$ cat config.mk
export PLATFORM = ihp-sg13g2
export DESIGN_NAME = fb_arbiter
export DESIGN_NICKNAME = d
export VERILOG_FILES = /design/src/rtl/fb_pkg.sv /design/src/rtl/fb_rr_arb2.sv /design/src/rtl/fb_arbiter.sv
export SDC_FILE = /design/constraint.sdc
export NUM_CORES = 1
export LEC_CHECK = 0
export ABC_AREA = 1
export ABC_CLOCK_PERIOD_IN_PS = 2700
export BUFFER_PORTS_ARGS = -buffer_cell sg13g2_buf_2
export CAP_MARGIN = 20
export CORE_ASPECT_RATIO = 1.4
export CORE_MARGIN = 20
export CORE_UTILIZATION = 51
export DETAILED_ROUTE_END_ITERATION = 6
export PLACE_DENSITY = 0.94
export SLEW_MARGIN = 20
export SYNTH_ARGS = -nofsm -noshare
export SYNTH_HDL_FRONTEND = slang
export SYNTH_SLANG_ARGS = --single-unit
$ cat constraint.sdc
create_clock -name clk -period 2.7 [get_ports clk]
set_input_delay 0.54 -clock clk [delete_from_list [all_inputs] [get_ports clk]]
set_output_delay 0.54 -clock clk [all_outputs]
set_load 0.1 [all_outputs]
$ cat src/rtl/fb_pkg.sv
// Shared framebuffer constants and the read-return tag type used by the
// framebuffer arbiter.
package fb_pkg;

  localparam int FB_ADDR_W = 15;
  localparam int FB_DATA_W = 3;
  localparam int FB_WIDTH  = 160;
  localparam int FB_HEIGHT = 120;

  typedef enum logic [1:0] {
    TAG_NONE = 2'd0,
    TAG_VGA  = 2'd1,
    TAG_CPU  = 2'd2
  } fb_tag_t;

endpackage

$ cat src/rtl/fb_rr_arb2.sv
// Two-way round-robin arbiter with a registered pointer; req[0]/gnt[0] is the
// rasterizer, req[1]/gnt[1] is the CPU.
module fb_rr_arb2
  import fb_pkg::*;
(
  input  logic       clk,
  input  logic       rst,
  input  logic       en,
  input  logic [1:0] req,
  output logic [1:0] gnt
);

  logic rr_ptr;

  always_comb begin
    gnt = 2'b00;
    if (en) begin
      if (req == 2'b11) begin
        gnt = rr_ptr ? 2'b10 : 2'b01;
      end else begin
        gnt = req;
      end
    end
  end

  // Pointer only moves when this arbiter actually grants, so slots taken by
  // the higher-priority requester leave the turn order untouched.
  always_ff @(posedge clk) begin
    if (rst) begin
      rr_ptr <= 1'b0;
    end else if (gnt[0]) begin
      rr_ptr <= 1'b1;
    end else if (gnt[1]) begin
      rr_ptr <= 1'b0;
    end
  end

endmodule

$ cat src/rtl/fb_arbiter.sv
// Framebuffer SRAM arbiter: VGA scanout has absolute priority, rasterizer and
// CPU share the rest round-robin. Define FB_ARB_PERF_EN for grant/stall counters.
module fb_arbiter
  import fb_pkg::*;
#(
  parameter int ADDR_W = FB_ADDR_W,
  parameter int DATA_W = FB_DATA_W
) (
  input  logic              clk,
  input  logic              rst,
  input  logic              vga_req,
  input  logic [ADDR_W-1:0] vga_addr,
  output logic              vga_gnt,
  output logic              vga_rvalid,
  output logic [DATA_W-1:0] vga_rdata,
  input  logic              ras_req,
  input  logic [ADDR_W-1:0] ras_addr,
  input  logic [DATA_W-1:0] ras_wdata,
  output logic              ras_gnt,
  input  logic              cpu_req,
  input  logic              cpu_we,
  input  logic [ADDR_W-1:0] cpu_addr,
  input  logic [DATA_W-1:0] cpu_wdata,
  output logic              cpu_gnt,
  output logic              cpu_rvalid,
  output logic [DATA_W-1:0] cpu_rdata,
  output logic              mem_en,
  output logic              mem_we,
  output logic [ADDR_W-1:0] mem_addr,
  output logic [DATA_W-1:0] mem_wdata,
  input  logic [DATA_W-1:0] mem_rdata
`ifdef FB_ARB_PERF_EN
  ,
  output logic [31:0]       perf_vga_cnt,
  output logic [31:0]       perf_ras_cnt,
  output logic [31:0]       perf_cpu_cnt,
  output logic [31:0]       perf_stall_cnt
`endif
);

  logic [1:0]        rr_gnt;
  logic              arb_en;
  fb_tag_t           issue_tag;
  fb_tag_t           tag_s1;
  fb_tag_t           tag_s2;
  logic [DATA_W-1:0] vga_rdata_q;
  logic [DATA_W-1:0] cpu_rdata_q;

  assign vga_gnt = vga_req && !rst;
  assign arb_en  = !rst && !vga_req;

  fb_rr_arb2 u_rr (
    .clk (clk),
    .rst (rst),
    .en  (arb_en),
    .req ({cpu_req, ras_req}),
    .gnt (rr_gnt)
  );

  assign ras_gnt = rr_gnt[0];
  assign cpu_gnt = rr_gnt[1];

  always_comb begin
    issue_tag = TAG_NONE;
    if (vga_gnt) begin
      issue_tag = TAG_VGA;
    end else if (cpu_gnt && !cpu_we) begin
      issue_tag = TAG_CPU;
    end
  end

  // Tag stage 2 lines up with the cycle the SRAM presents read data.
  always_ff @(posedge clk) begin
    if (rst) begin
      mem_en      <= 1'b0;
      mem_we      <= 1'b0;
      mem_addr    <= '0;
      mem_wdata   <= '0;
      tag_s1      <= TAG_NONE;
      tag_s2      <= TAG_NONE;
      vga_rdata_q <= '0;
      cpu_rdata_q <= '0;
    end else begin
      mem_en <= vga_gnt || ras_gnt || cpu_gnt;
      mem_we <= ras_gnt || (cpu_gnt && cpu_we);
      if (vga_gnt) begin
        mem_addr <= vga_addr;
      end else if (ras_gnt) begin
        mem_addr  <= ras_addr;
        mem_wdata <= ras_wdata;
      end else if (cpu_gnt) begin
        mem_addr  <= cpu_addr;
        mem_wdata <= cpu_wdata;
      end
      tag_s1 <= issue_tag;
      tag_s2 <= tag_s1;
      if (tag_s2 == TAG_VGA) begin
        vga_rdata_q <= mem_rdata;
      end
      if (tag_s2 == TAG_CPU) begin
        cpu_rdata_q <= mem_rdata;
      end
    end
  end

  assign vga_rvalid = (tag_s2 == TAG_VGA);
  assign cpu_rvalid = (tag_s2 == TAG_CPU);
  assign vga_rdata  = vga_rvalid ? mem_rdata : vga_rdata_q;
  assign cpu_rdata  = cpu_rvalid ? mem_rdata : cpu_rdata_q;

`ifdef FB_ARB_PERF_EN
  // Stall means a rasterizer or CPU request was present but not served.
  always_ff @(posedge clk) begin
    if (rst) begin
      perf_vga_cnt   <= '0;
      perf_ras_cnt   <= '0;
      perf_cpu_cnt   <= '0;
      perf_stall_cnt <= '0;
    end else begin
      if (vga_gnt) begin
        perf_vga_cnt <= perf_vga_cnt + 32'd1;
      end
      if (ras_gnt) begin
        perf_ras_cnt <= perf_ras_cnt + 32'd1;
      end
      if (cpu_gnt) begin
        perf_cpu_cnt <= perf_cpu_cnt + 32'd1;
      end
      if ((ras_req && !ras_gnt) || (cpu_req && !cpu_gnt)) begin
        perf_stall_cnt <= perf_stall_cnt + 32'd1;
      end
    end
  end
`endif

endmodule

After elaboration in Yosys (flattened, before gate mapping). Cells that the tools add are included.

Flip-flop bits (word level): 31. Bits in latches: 0. RAM bits: 0. Memory bits (read-only): 0. Input bits: 60. Logic and storage cells: 42. Memories kept: 0.

Add/sub/neg operators: 0. Multipliers: 0. Div/mod/pow operators: 0. Order comparisons: 0. Equal/unequal tests: 3. Shift operators: 0. Multiplexer cells: 14. Bitwise logic cells: 1. Reductions and logical operators: 14.

Operators with widths (count): $mux 15 (3); $mux 3 (4); $mux 2 (4); $eq 2x2->1 const B (2); $logic_and 1x1->1 (4); $logic_not 1->1 (3); $logic_or 1x1->1 (3); $mux 1 (3); $reduce_bool 3->1 (1); $eq 2x1->1 const B (1); $reduce_and 2->1 (1); $reduce_bool 2->1 (1); $reduce_or 2->1 (1); $not 1->1 (1).

Longest topological paths before layout. Gate-level depths: netlist of the first run.

Depth in word-level cells: 6. Depth in mapped cells: 8. Gate-level depth less buffers: 8.

By module. A second synthesis of the first run with hierarchy kept.

Cell total of the unflattened synthesis: 224. Area, all modules: 3198.8 um^2.

By module, submodules not included: fb_arbiter (instances 1, cells an instance 212, area each 3053.6 um^2, sequential area each 1469.7 um^2); fb_rr_arb2 (instances 1, cells an instance 12, area each 145.2 um^2, sequential area each 49.0 um^2).

Least setup slack after synthesis of the first run. No wires, ideal clock.

Kind: reg-to-output. From: register tag_s2[0]. To: output vga_rdata[0]. Arrival time: 1.568 ns. Required time: 2.160 ns. Slack: 0.592 ns. Stages on the path, launching flop included: 6. Buffers on the path: 0. Cell sequence: dfrbpq_1 > inv_1 > nor2_1 > inv_1 > nand2_1 > nand2_1.

Word-level cells in the longest chain between the ends: 2.

Ends and longest elaborated chain: start, declared (RTL line fb_arbiter.sv:45) `fb_tag_t tag_s2;`; start signal, assigned (RTL line fb_arbiter.sv:96) `tag_s2 <= tag_s1;`; $eq 2x1->1 (RTL line fb_arbiter.sv:106) `assign vga_rvalid = (tag_s2 == TAG_VGA);`; named net vga_rvalid (RTL line fb_arbiter.sv:14) `output logic vga_rvalid,`; $mux 3; end, declared (RTL line fb_arbiter.sv:15) `output logic [DATA_W-1:0] vga_rdata,`.

The timed path passes the listed nets, and every way through them passes these cells.

Worst setup path in the final report of the first run.
From: input rst. To: output vga_gnt.

Word-level cells in the longest chain between the ends: 2.

Ends and longest elaborated chain: start, declared (RTL line fb_arbiter.sv:10) `input logic rst,`; $logic_not 1->1 (RTL line fb_arbiter.sv:49) `assign vga_gnt = vga_req && !rst;`; $logic_and 1x1->1 (RTL line fb_arbiter.sv:49); end, declared (RTL line fb_arbiter.sv:13) `output logic vga_gnt,`.

No other way between the ends.

==> results.yml, run 1 <==
yosys:
  yosysSeqAreaShare_pct: 49.6
  synthesis.area_um2: 3060
  synth_common_cells: "nand2_1 (67), dfrbpq_1 (31), nand3_1 (26)"
  synth_cell_types: 18
  synth_area_per_cell_um2: 14.0
  synth.area.top_cells: "dfrbpq_1 (50%), nand2_1 (16%), nand3_1 (7.7%)"
  yosysTopAreaCell: "dfrbpq_1"
  syn_inst: 219
  ys.flop_type: "dfrbpq_1"
  synth_most_common_cell: "nand2_1"
  ys_ff_latch: 31
  netlist.area_leader.share_pct: 49.6
  synth_warnings: 1
critical_path:
  reg2reg_slack_ns: 1.47
  r2r.worst_path.cells: 9
  critical_path_peak_fanout: 8
  worstSetupPathType: "in -> out"
  critPathTopFamily: "buffers and inverters"
  start_kind: "primary input"
  crit_chain: "buf_2 > buf_1 > inv_1 > nand2_1 > inv_1 > buf_2"
  max_stage_delay_ns: 0.26
  reg2reg_to: "mem_addr[2]"
  path_buf_inv: 5
  arrival_ns: 1.40
  endpoint_kind: "primary output"
  crit_slowest_cell: "buf_2"
  rr_startpoint: "u_rr.rr_ptr"
  cp_data_required_time_ns: 2.16
clock_network:
  cts_resized: 0
  cts.sinks: 31
  cts-root-buf: "buf_4"
  cts_buffers: 9
  ctsHoldBuffers: 0
  clock_path_buffers: 2
  insertion_delay_ns: 0.22
  htree_levels: 3
  post-cts-setup-buffer-count: 0
  clk_pin_slew_ns: 0.04
  cts_tree: "done"
drt:
  vias: 1789
  avgRoutedWirePerCell_um: 21.8
  dr_wl_metal4_um: 301
  drt_wl_total_mm: 7.71
  avgViaCountPerCell: 5.07
  wl_metal2_mm: 3.83
  topRoutingLayerUsed: "Metal4"
  firstDrtPassIters: 4
  drtAntennaViolNets: 0
  drc: 0
  drt-initial-drc-count: 128
  metal3_length_mm: 3.58
die:
  io_pins: 91
  fp.dieH_um: 132
  die_x_um: 105
  placement_rows: 23
  core_um2: 5680
  tap-cell-count: 0
  initial_core_util_pct: 53.9
  dieArea_um2: 13900
layout:
  multi_input_area_um2: 1370
  nNetsFinal: 414
  final_util_pct: 74.7
  drive_above_1_share_pct: 28.9
  diodes: 0
  regArea_um2: 1520
  syn_to_final_growth_pct: 38.7
  final_area_um2: 4240
  fillers: 270
placement:
  dpl_cell_area_um2: 4110
  gp_congestion: 0.604
  hpwl_mm: 6.51
  io_buffers: 90
sta:
  fmax_ghz: 0.517
  slew_violations: 0
  slew_headroom_pct: 87.0
  period_share_pct: 71.7
  rsz0062_at_grt: "no"
  fin_hold_ws_ns: 0.262
  clock_skew_ns: 0.00206
  finalHoldViolCount: 0
  min_period_ns: 1.94
  setup_violations: 0
  tns_ns: 0
  drv_fanout: 0
  worst_pin_slew_ns: 0.325
power_and_ir_drop:
  powerDensity_nw_per_um2: 260
  ir_drop_uv: 6580
  power_leakage_nw: 114
hold_path:
  hold_path_class: "reg -> reg"
  worstHoldEndpoint: "tag_s2[0]"
  worst_hold_path.num_cells: 1
  worstHoldStart: "tag_s1[0]"
job:
  drv_cap: 0
global_route:
  grt_max_degree: 9
  antenna_found_initial: 0
  gr-total-overflow: 0
  grt_pass1_vias: 1757
  grt_pass1_wl_mm: 11.6
  grt.total_usage_pct: 8.00
status:
  status: "completed"
[power by group]
part / internal [W] / switching, W / total, W
Combinational: 0.0000621 / 0.000152 / 0.000215
Clock: 0.000123 / 0.000106 / 0.000229
Sequential: 0.000652 / 0.00000699 / 0.000659
[worst max-delay path by stage]
stage | endpoint | from | cells past startpoint | slack (ns)
final | vga_gnt | rst | 6 | 0.76
after global routing | vga_gnt | rst | 6 | 0.67
after CTS | vga_gnt | rst | 6 | 0.76
after detailed placement | vga_gnt | rst | 6 | 0.75
after global placement | vga_gnt | rst | 6 | 0.79
after floorplan | vga_rdata[0] | tag_s2[0] | 5 | 0.59
[metrics by stage]
step                      total power (W)  setup slack, ns  std cells
after global placement           0.000875            0.794        343
after floorplan                  0.000814            0.592        249
after global routing              0.00115            0.671        353
after CTS                         0.00111            0.763        353
after detailed placement         0.000879            0.749        343
final                             0.00110            0.765        353
[flip-flops by register name, indices dropped and copies added (netlist names)]
signal and cells:
cpu_rdata_q 3, mem_addr 15, mem_en 1, mem_wdata 3, mem_we 1, tag_s1 2, tag_s2 2, u_rr.rr_ptr 1
vga_rdata_q 3
[layer usage]
| metal | vias to the layer above | track usage [%] |
|---|---|---|
| Metal4 | 0 | 0 |
| Metal2 | 763 | 19.6 |
| Metal1 | 971 | - |
| Metal5 | - | 0 |
| Metal3 | 55 | 13.1 |
[layout make-up]
| cell class | count | share of cell area (%) |
|---|---|---|
| Multi-Input combinational cell | 164 | 32.3 |
| Clock buffer | 9 | 3.08 |
| Tie cell | 31 | 5.30 |
| Timing Repair Buffer | 104 | 21.6 |
| Inverter | 13 | 1.71 |
| Sequential cell | 31 | 35.8 |
| Clock inverter | 1 | 0.128 |
[cells by family (layout without fill, tap and decap cells)]
logic type / after synthesis / after routing / synth area share, %
AOI/OAI and AO/OA: 30 / 30 / 9.19
buffers and inverters: 23 / 127 / 5.28
and+or+nand+nor: 134 / 134 / 35.6
other: 1 / 31 / 0.237
DFF: 31 / 31 / 49.6
[layout by cell type, fill, tap and decap left out]
cell,synthesis,layout
inv_2,1,1
nor2_2,1,1
nand3_1,26,26
buf_1,9,14
inv_1,12,13
o21ai_1,6,6
tiehi,1,31
buf_4,0,9
nor2_1,6,6
a22oi_1,3,3
nand2b_1,6,6
nand2_2,1,1
nand2_1,67,67
nand4_1,2,2
a21o_1,1,1
buf_2,0,90
nor2b_1,25,25
a21oi_1,20,20
dfrbpq_1,31,31
[worst register-to-register path, stage delays in order (launching register included)]
cell and delay, ns:
dfrbpq_1 0.21, inv_1 0.04, nand2_1 0.04, nand3_1 0.21, nand2_2 0.11, buf_1 0.19, inv_2 0.10, a21oi_1 0.10
nor2_1 0.06, nor2_1 0.05
No activity file was read; power rests on OpenSTA's default activity.
==> run 2, diff against run 1 <==
Settings changed: ABC_AREA 1 to 0, ABC_CLOCK_PERIOD_IN_PS 2700 to 1690, CORE_UTILIZATION 51 to 43, PLACE_DENSITY 0.94 to 0.86.
Clock period 2.7 ns to 1.69 ns, I/O delays scaled along.
==> results.yml, run 2 <==
status:
  status: "completed"
global_route:
  antenna_found_initial: 0
  grt_pass1_vias: 1577
  grt_max_degree: 9
  grt.total_usage_pct: 7.03
  gr-total-overflow: 0
  grt_pass1_wl_mm: 11.3
yosys:
  synth_common_cells: "dfrbpq_1 (31), nor2b_1 (23), mux2_1 (21)"
  ys_ff_latch: 31
  synth.area.top_cells: "dfrbpq_1 (51%), mux2_1 (13%), nor2b_1 (7.0%)"
  syn_inst: 166
  ys.flop_type: "dfrbpq_1"
  synth_cell_types: 21
  synth_warnings: 1
  synth_most_common_cell: "dfrbpq_1"
  yosysSeqAreaShare_pct: 51.0
  netlist.area_leader.share_pct: 51.0
  yosysTopAreaCell: "dfrbpq_1"
  synthesis.area_um2: 2980
  synth_area_per_cell_um2: 17.9
layout:
  drive_above_1_share_pct: 35.0
  largest_reg_flops: 15
  mostFrequentLayoutCells: "buf_2 (90), dfrbpq_1 (31), tiehi (31)"
  syn_to_final_growth_pct: 42.5
  layout_commonest_cell: "buf_2"
  diodes: 0
  instances_no_fill: 300
  nNetsFinal: 361
  max_flop_register: "mem_addr"
sta:
  finalHoldViolCount: 0
  worst_pin_slew_ns: 0.232
  fmax_ghz: 0.755
  drv_fanout: 0
  clock_skew_ns: 0.00404
  rsz0062_at_grt: "no"
  period_share_pct: 78.4
  tns_ns: 0
  setup_violations: 0
  slew_headroom_pct: 90.8
  slew_violations: 0
  min_period_ns: 1.32
drt:
  drt_wl_total_mm: 7.42
  metal3_length_mm: 2.89
  avgRoutedWirePerCell_um: 24.7
  wl_metal2_mm: 4.41
  drc: 0
  dr_wl_metal4_um: 124
  firstDrtPassIters: 4
  drtAntennaViolNets: 0
  drt-initial-drc-count: 73
  avgViaCountPerCell: 4.97
  vias: 1490
critical_path:
  critical_path_peak_fanout: 4
  endpoint_kind: "primary output"
  worstSetupPathType: "reg -> out"
  arrival_ns: 0.99
  cp_data_required_time_ns: 1.35
  start_kind: "register"
clock_network:
  ctsHoldBuffers: 0
  cts_resized: 0
  cts_buffers: 9
  cts.sinks: 31
  htree_levels: 3
  clock_path_buffers: 2
  clk_pin_slew_ns: 0.04
  cts_tree: "done"
  cts-root-buf: "buf_4"
  post-cts-setup-buffer-count: 0
  insertion_delay_ns: 0.22
job:
  drv_cap: 0
die:
  initial_core_util_pct: 45.0
  dieArea_um2: 15300
  fp.dieH_um: 138
  tap-cell-count: 0
  die_x_um: 110
  placement_rows: 25
  core_um2: 6620
  io_pins: 91
placement:
  gp_congestion: 0.573
  io_buffers: 90
  dp.cells: 290
  hpwl_mm: 6.26
hold_path:
  hold_path_class: "in -> reg"
power_and_ir_drop:
  power_leakage_nw: 170
  powerDensity_nw_per_um2: 420
  ir_drop_uv: 2740
## run 2: cell count changes after synthesis, sizes merged, moves of 6 or more
cell | previous run | this run
a21o | 1 | 16
a21oi | 20 | 2
a22oi | 3 | 18
mux2 | 0 | 21
nand2 | 68 | 3
nand3 | 26 | 1
nor2 | 7 | 20
o21ai | 6 | 0
## run 2: kinds of logic (layout without fill, tap and decap cells)
| group | Yosys count | count (layout) | synth area share (%) |
|---|---|---|---|
| other | 1 | 31 | 0.244 |
| flip-flops | 31 | 31 | 51.0 |
| AO/OA/AOI/OAI | 39 | 39 | 15.5 |
| buffers and inverters | 20 | 124 | 4.94 |
| AND/OR/NAND/NOR | 54 | 54 | 15.5 |
| multiplexers | 21 | 21 | 12.8 |
## run 2: cell type report
type | count | area, um^2
clock buffers | 9 | 131
clock inverters | 1 | 5.44
fillers | 367 | 2380
inverters | 8 | 49.0
multi-input cells | 114 | 1300
flip-flops and latches | 31 | 1520
tie cells | 31 | 225
repair buffers | 106 | 1010
## run 2: routing by layer
metal   vias to the layer above  track usage [%]  part of all wire, %
Metal1                      838                -                    -
Metal2                      638             20.0                   59
Metal3                       14             9.48                   39
Metal4                        0                0                  1.7
Metal5                        -                0                    0
## run 2: report_power, final
group          internal, W  switching (W)
clock             0.000196       0.000170
combinational     0.000129       0.000238
sequential         0.00104      0.0000106
total              0.00136       0.000419
## run 2: worst paths after layout
kind	from	endpoint	slack [ns]	cells past startpoint
min	cpu_we	tag_s1[1]	0.25	2
max	tag_s2[0]	cpu_rdata[1]	0.37	3
min reg2reg	tag_s1[0]	tag_s2[0]	0.26	1
max reg2reg	u_rr.rr_ptr	mem_addr[1]	0.64	5
## run 2: critical path, stage by stage (launching register included)
cell      delay, ns
dfrbpq_1       0.18
nand2b_1       0.17
mux2_1         0.19
buf_2          0.22
## run 2: through the flow
stage	setup WS (ns)	power (W)	instance area [um^2]	util (%)	hold WS [ns]
floorplan	0.0969	0.00132	3200	-	0.246
global placement	0.408	0.00142	4110	62.0	0.249
detailed placement	0.388	0.00143	4110	62.0	0.250
CTS	0.349	0.00180	4240	64.1	0.239
global route	0.295	0.00185	4240	64.1	0.230
finish	0.365	0.00178	4240	64.1	0.248
==> run 3, diff against run 2 <==
Settings changed: ABC_AREA 0 to 1, ABC_CLOCK_PERIOD_IN_PS 1690 to 1300, CORE_UTILIZATION 43 to 48, PLACE_DENSITY 0.86 to 0.9.
Clock period 1.69 ns to 1.3 ns, I/O delays scaled along.
==> results.yml, run 3 (synthesized netlist as in run 1, its figures left out) <==
sta:
  fmax_ghz: 0.829
  setup_violations: 0
  min_period_ns: 1.21
  slew_violations: 0
  period_share_pct: 92.8
  finalHoldViolCount: 0
  tns_ns: 0
  worst_pin_slew_ns: 0.335
  fin_ws_ns: 0.0932
  drv_fanout: 0
  slew_headroom_pct: 86.6
  rsz0062_at_grt: "no"
  clock_skew_ns: 0.00639
layout:
  layout_commonest_cell: "buf_2"
  mostFrequentLayoutCells: "buf_2 (88), nand2_1 (64), dfrbpq_1 (31), tiehi (31), nand3_1 (26)"
  nNetsFinal: 421
  final_area_um2: 4480
  instances_no_fill: 360
  drive_above_1_share_pct: 31.4
  max_flop_register: "mem_addr"
  syn_to_final_growth_pct: 46.4
  largest_reg_flops: 15
  diodes: 0
global_route:
  gr-total-overflow: 0
  grt.total_usage_pct: 7.40
  grt_max_degree: 9
  grt_pass1_wl_mm: 11.1
  grt_pass1_vias: 1684
  antenna_found_initial: 0
status:
  status: "completed"
job:
  drv_cap: 0
critical_path:
  crit_chain: "inv_1 > nand2_1 > inv_2 > nand2_1 > nand2_1 > buf_2"
  critical_path_peak_fanout: 4
  max_stage_delay_ns: 0.21
  reg2reg_slack_ns: 0.20
  cp_data_required_time_ns: 1.04
  endpoint_kind: "primary output"
  worstSetupPathType: "reg -> out"
  arrival_ns: 0.95
  start_kind: "register"
  crit_slowest_cell: "buf_2"
  crit_path_frequent_cell: "nand2_1"
drt:
  firstDrtPassIters: 4
  drt_wl_total_mm: 7.69
  drt-initial-drc-count: 115
  drc: 0
  drtAntennaViolNets: 0
  vias: 1757
  avgRoutedWirePerCell_um: 21.4
  avgViaCountPerCell: 4.88
die:
  dieArea_um2: 14400
  fp.dieH_um: 134
  die_x_um: 107
  placement_rows: 24
  initial_core_util_pct: 50.2
  io_pins: 91
  tap-cell-count: 0
  core_um2: 6100
power_and_ir_drop:
  powerDensity_nw_per_um2: 518
  seqPwrFrac_pct: 59.1
  switching_share_pct: 23.9
  power_w: 0.00232
  power_switching_w: 0.000554
  intPower_w: 0.00176
  pwr-share-comb_pct: 20.4
  pwr-share-clk_pct: 20.5
  ir_drop_uv: 5320
  power_leakage_nw: 126
clock_network:
  htree_levels: 3
  cts-root-buf: "buf_4"
  cts.sinks: 31
  clock_path_buffers: 2
  post-cts-setup-buffer-count: 0
  ctsHoldBuffers: 0
  cts_tree: "done"
  insertion_delay_ns: 0.22
  clk_pin_slew_ns: 0.04
  cts_resized: 0
  cts_buffers: 9
placement:
  hpwl_mm: 6.59
  io_buffers: 90
  dpl_cell_area_um2: 4340
  pre_cts_ws_ns: 0.0754
  gp_congestion: 0.536
  dp.cells: 350
hold_path:
  hold_path_class: "in -> reg"
[run 3: changes by cell type in the layout (fill, tap and decap cells not counted), sizes merged, moves of 3 or more]
cell,before,now
buf,115,120
a22oi,18,3
a21oi,2,20
mux2,21,0
nor2,20,7
a221oi,3,0
nand3,1,26
o21ai,0,6
nand2,3,68
a21o,16,1
inv,9,14
[run 3: final timing paths]
kind / to / depth (start not counted) / startpoint
setup / recovery: cpu_rdata[2] / 6 / tag_s2[0]
hold / removal: tag_s1[1] / 2 / cpu_we
setup reg to reg: mem_addr[0] / 9 / u_rr.rr_ptr
hold reg to reg: tag_s2[1] / 1 / tag_s1[1]
[run 3: critical path: cells and delay by family (launching register included)]
kind,cells,cell delay (ns)
buffers and inverters,3,0.33
AND/OR/NAND/NOR,3,0.24
flip-flops,1,0.17
[run 3: cell type report]
type | count | area, um^2
multi-input cells | 164 | 1390
clock inverters | 1 | 5.44
inverters | 13 | 76.2
tie cells | 31 | 225
fillers | 316 | 1620
clock buffers | 9 | 131
repair buffers | 111 | 1140
flip-flops and latches | 31 | 1520
[run 3: power by group through the flow]
stage	Sequential [W]	Combinational (W)	Clock (W)
6_report	0.00137	0.000474	0.000474
4_1_cts	0.00137	0.000475	0.000485
2_1_floorplan	0.00153	0.000162	0
5_1_grt	0.00137	0.000502	0.000518
3_5_place_dp	0.00138	0.000474	0
3_3_place_gp	0.00138	0.000468	0
[run 3: through the flow]
stage / utilization, % / hold WS (ns)
after global placement: 71.2 / 0.248
after floorplan: - / 0.246
after global routing: 73.5 / 0.152
after CTS: 73.5 / 0.153
after detailed placement: 71.2 / 0.252
final: 73.5 / 0.164
[run 3: layer usage]
metal | vias up | wire length [um] | track usage [%]
Metal1 | 981 | - | -
Metal2 | 736 | 4330 | 20.2
Metal3 | 40 | 3120 | 10.5
Metal4 | 0 | 243 | 0
Metal5 | - | 0 | 0
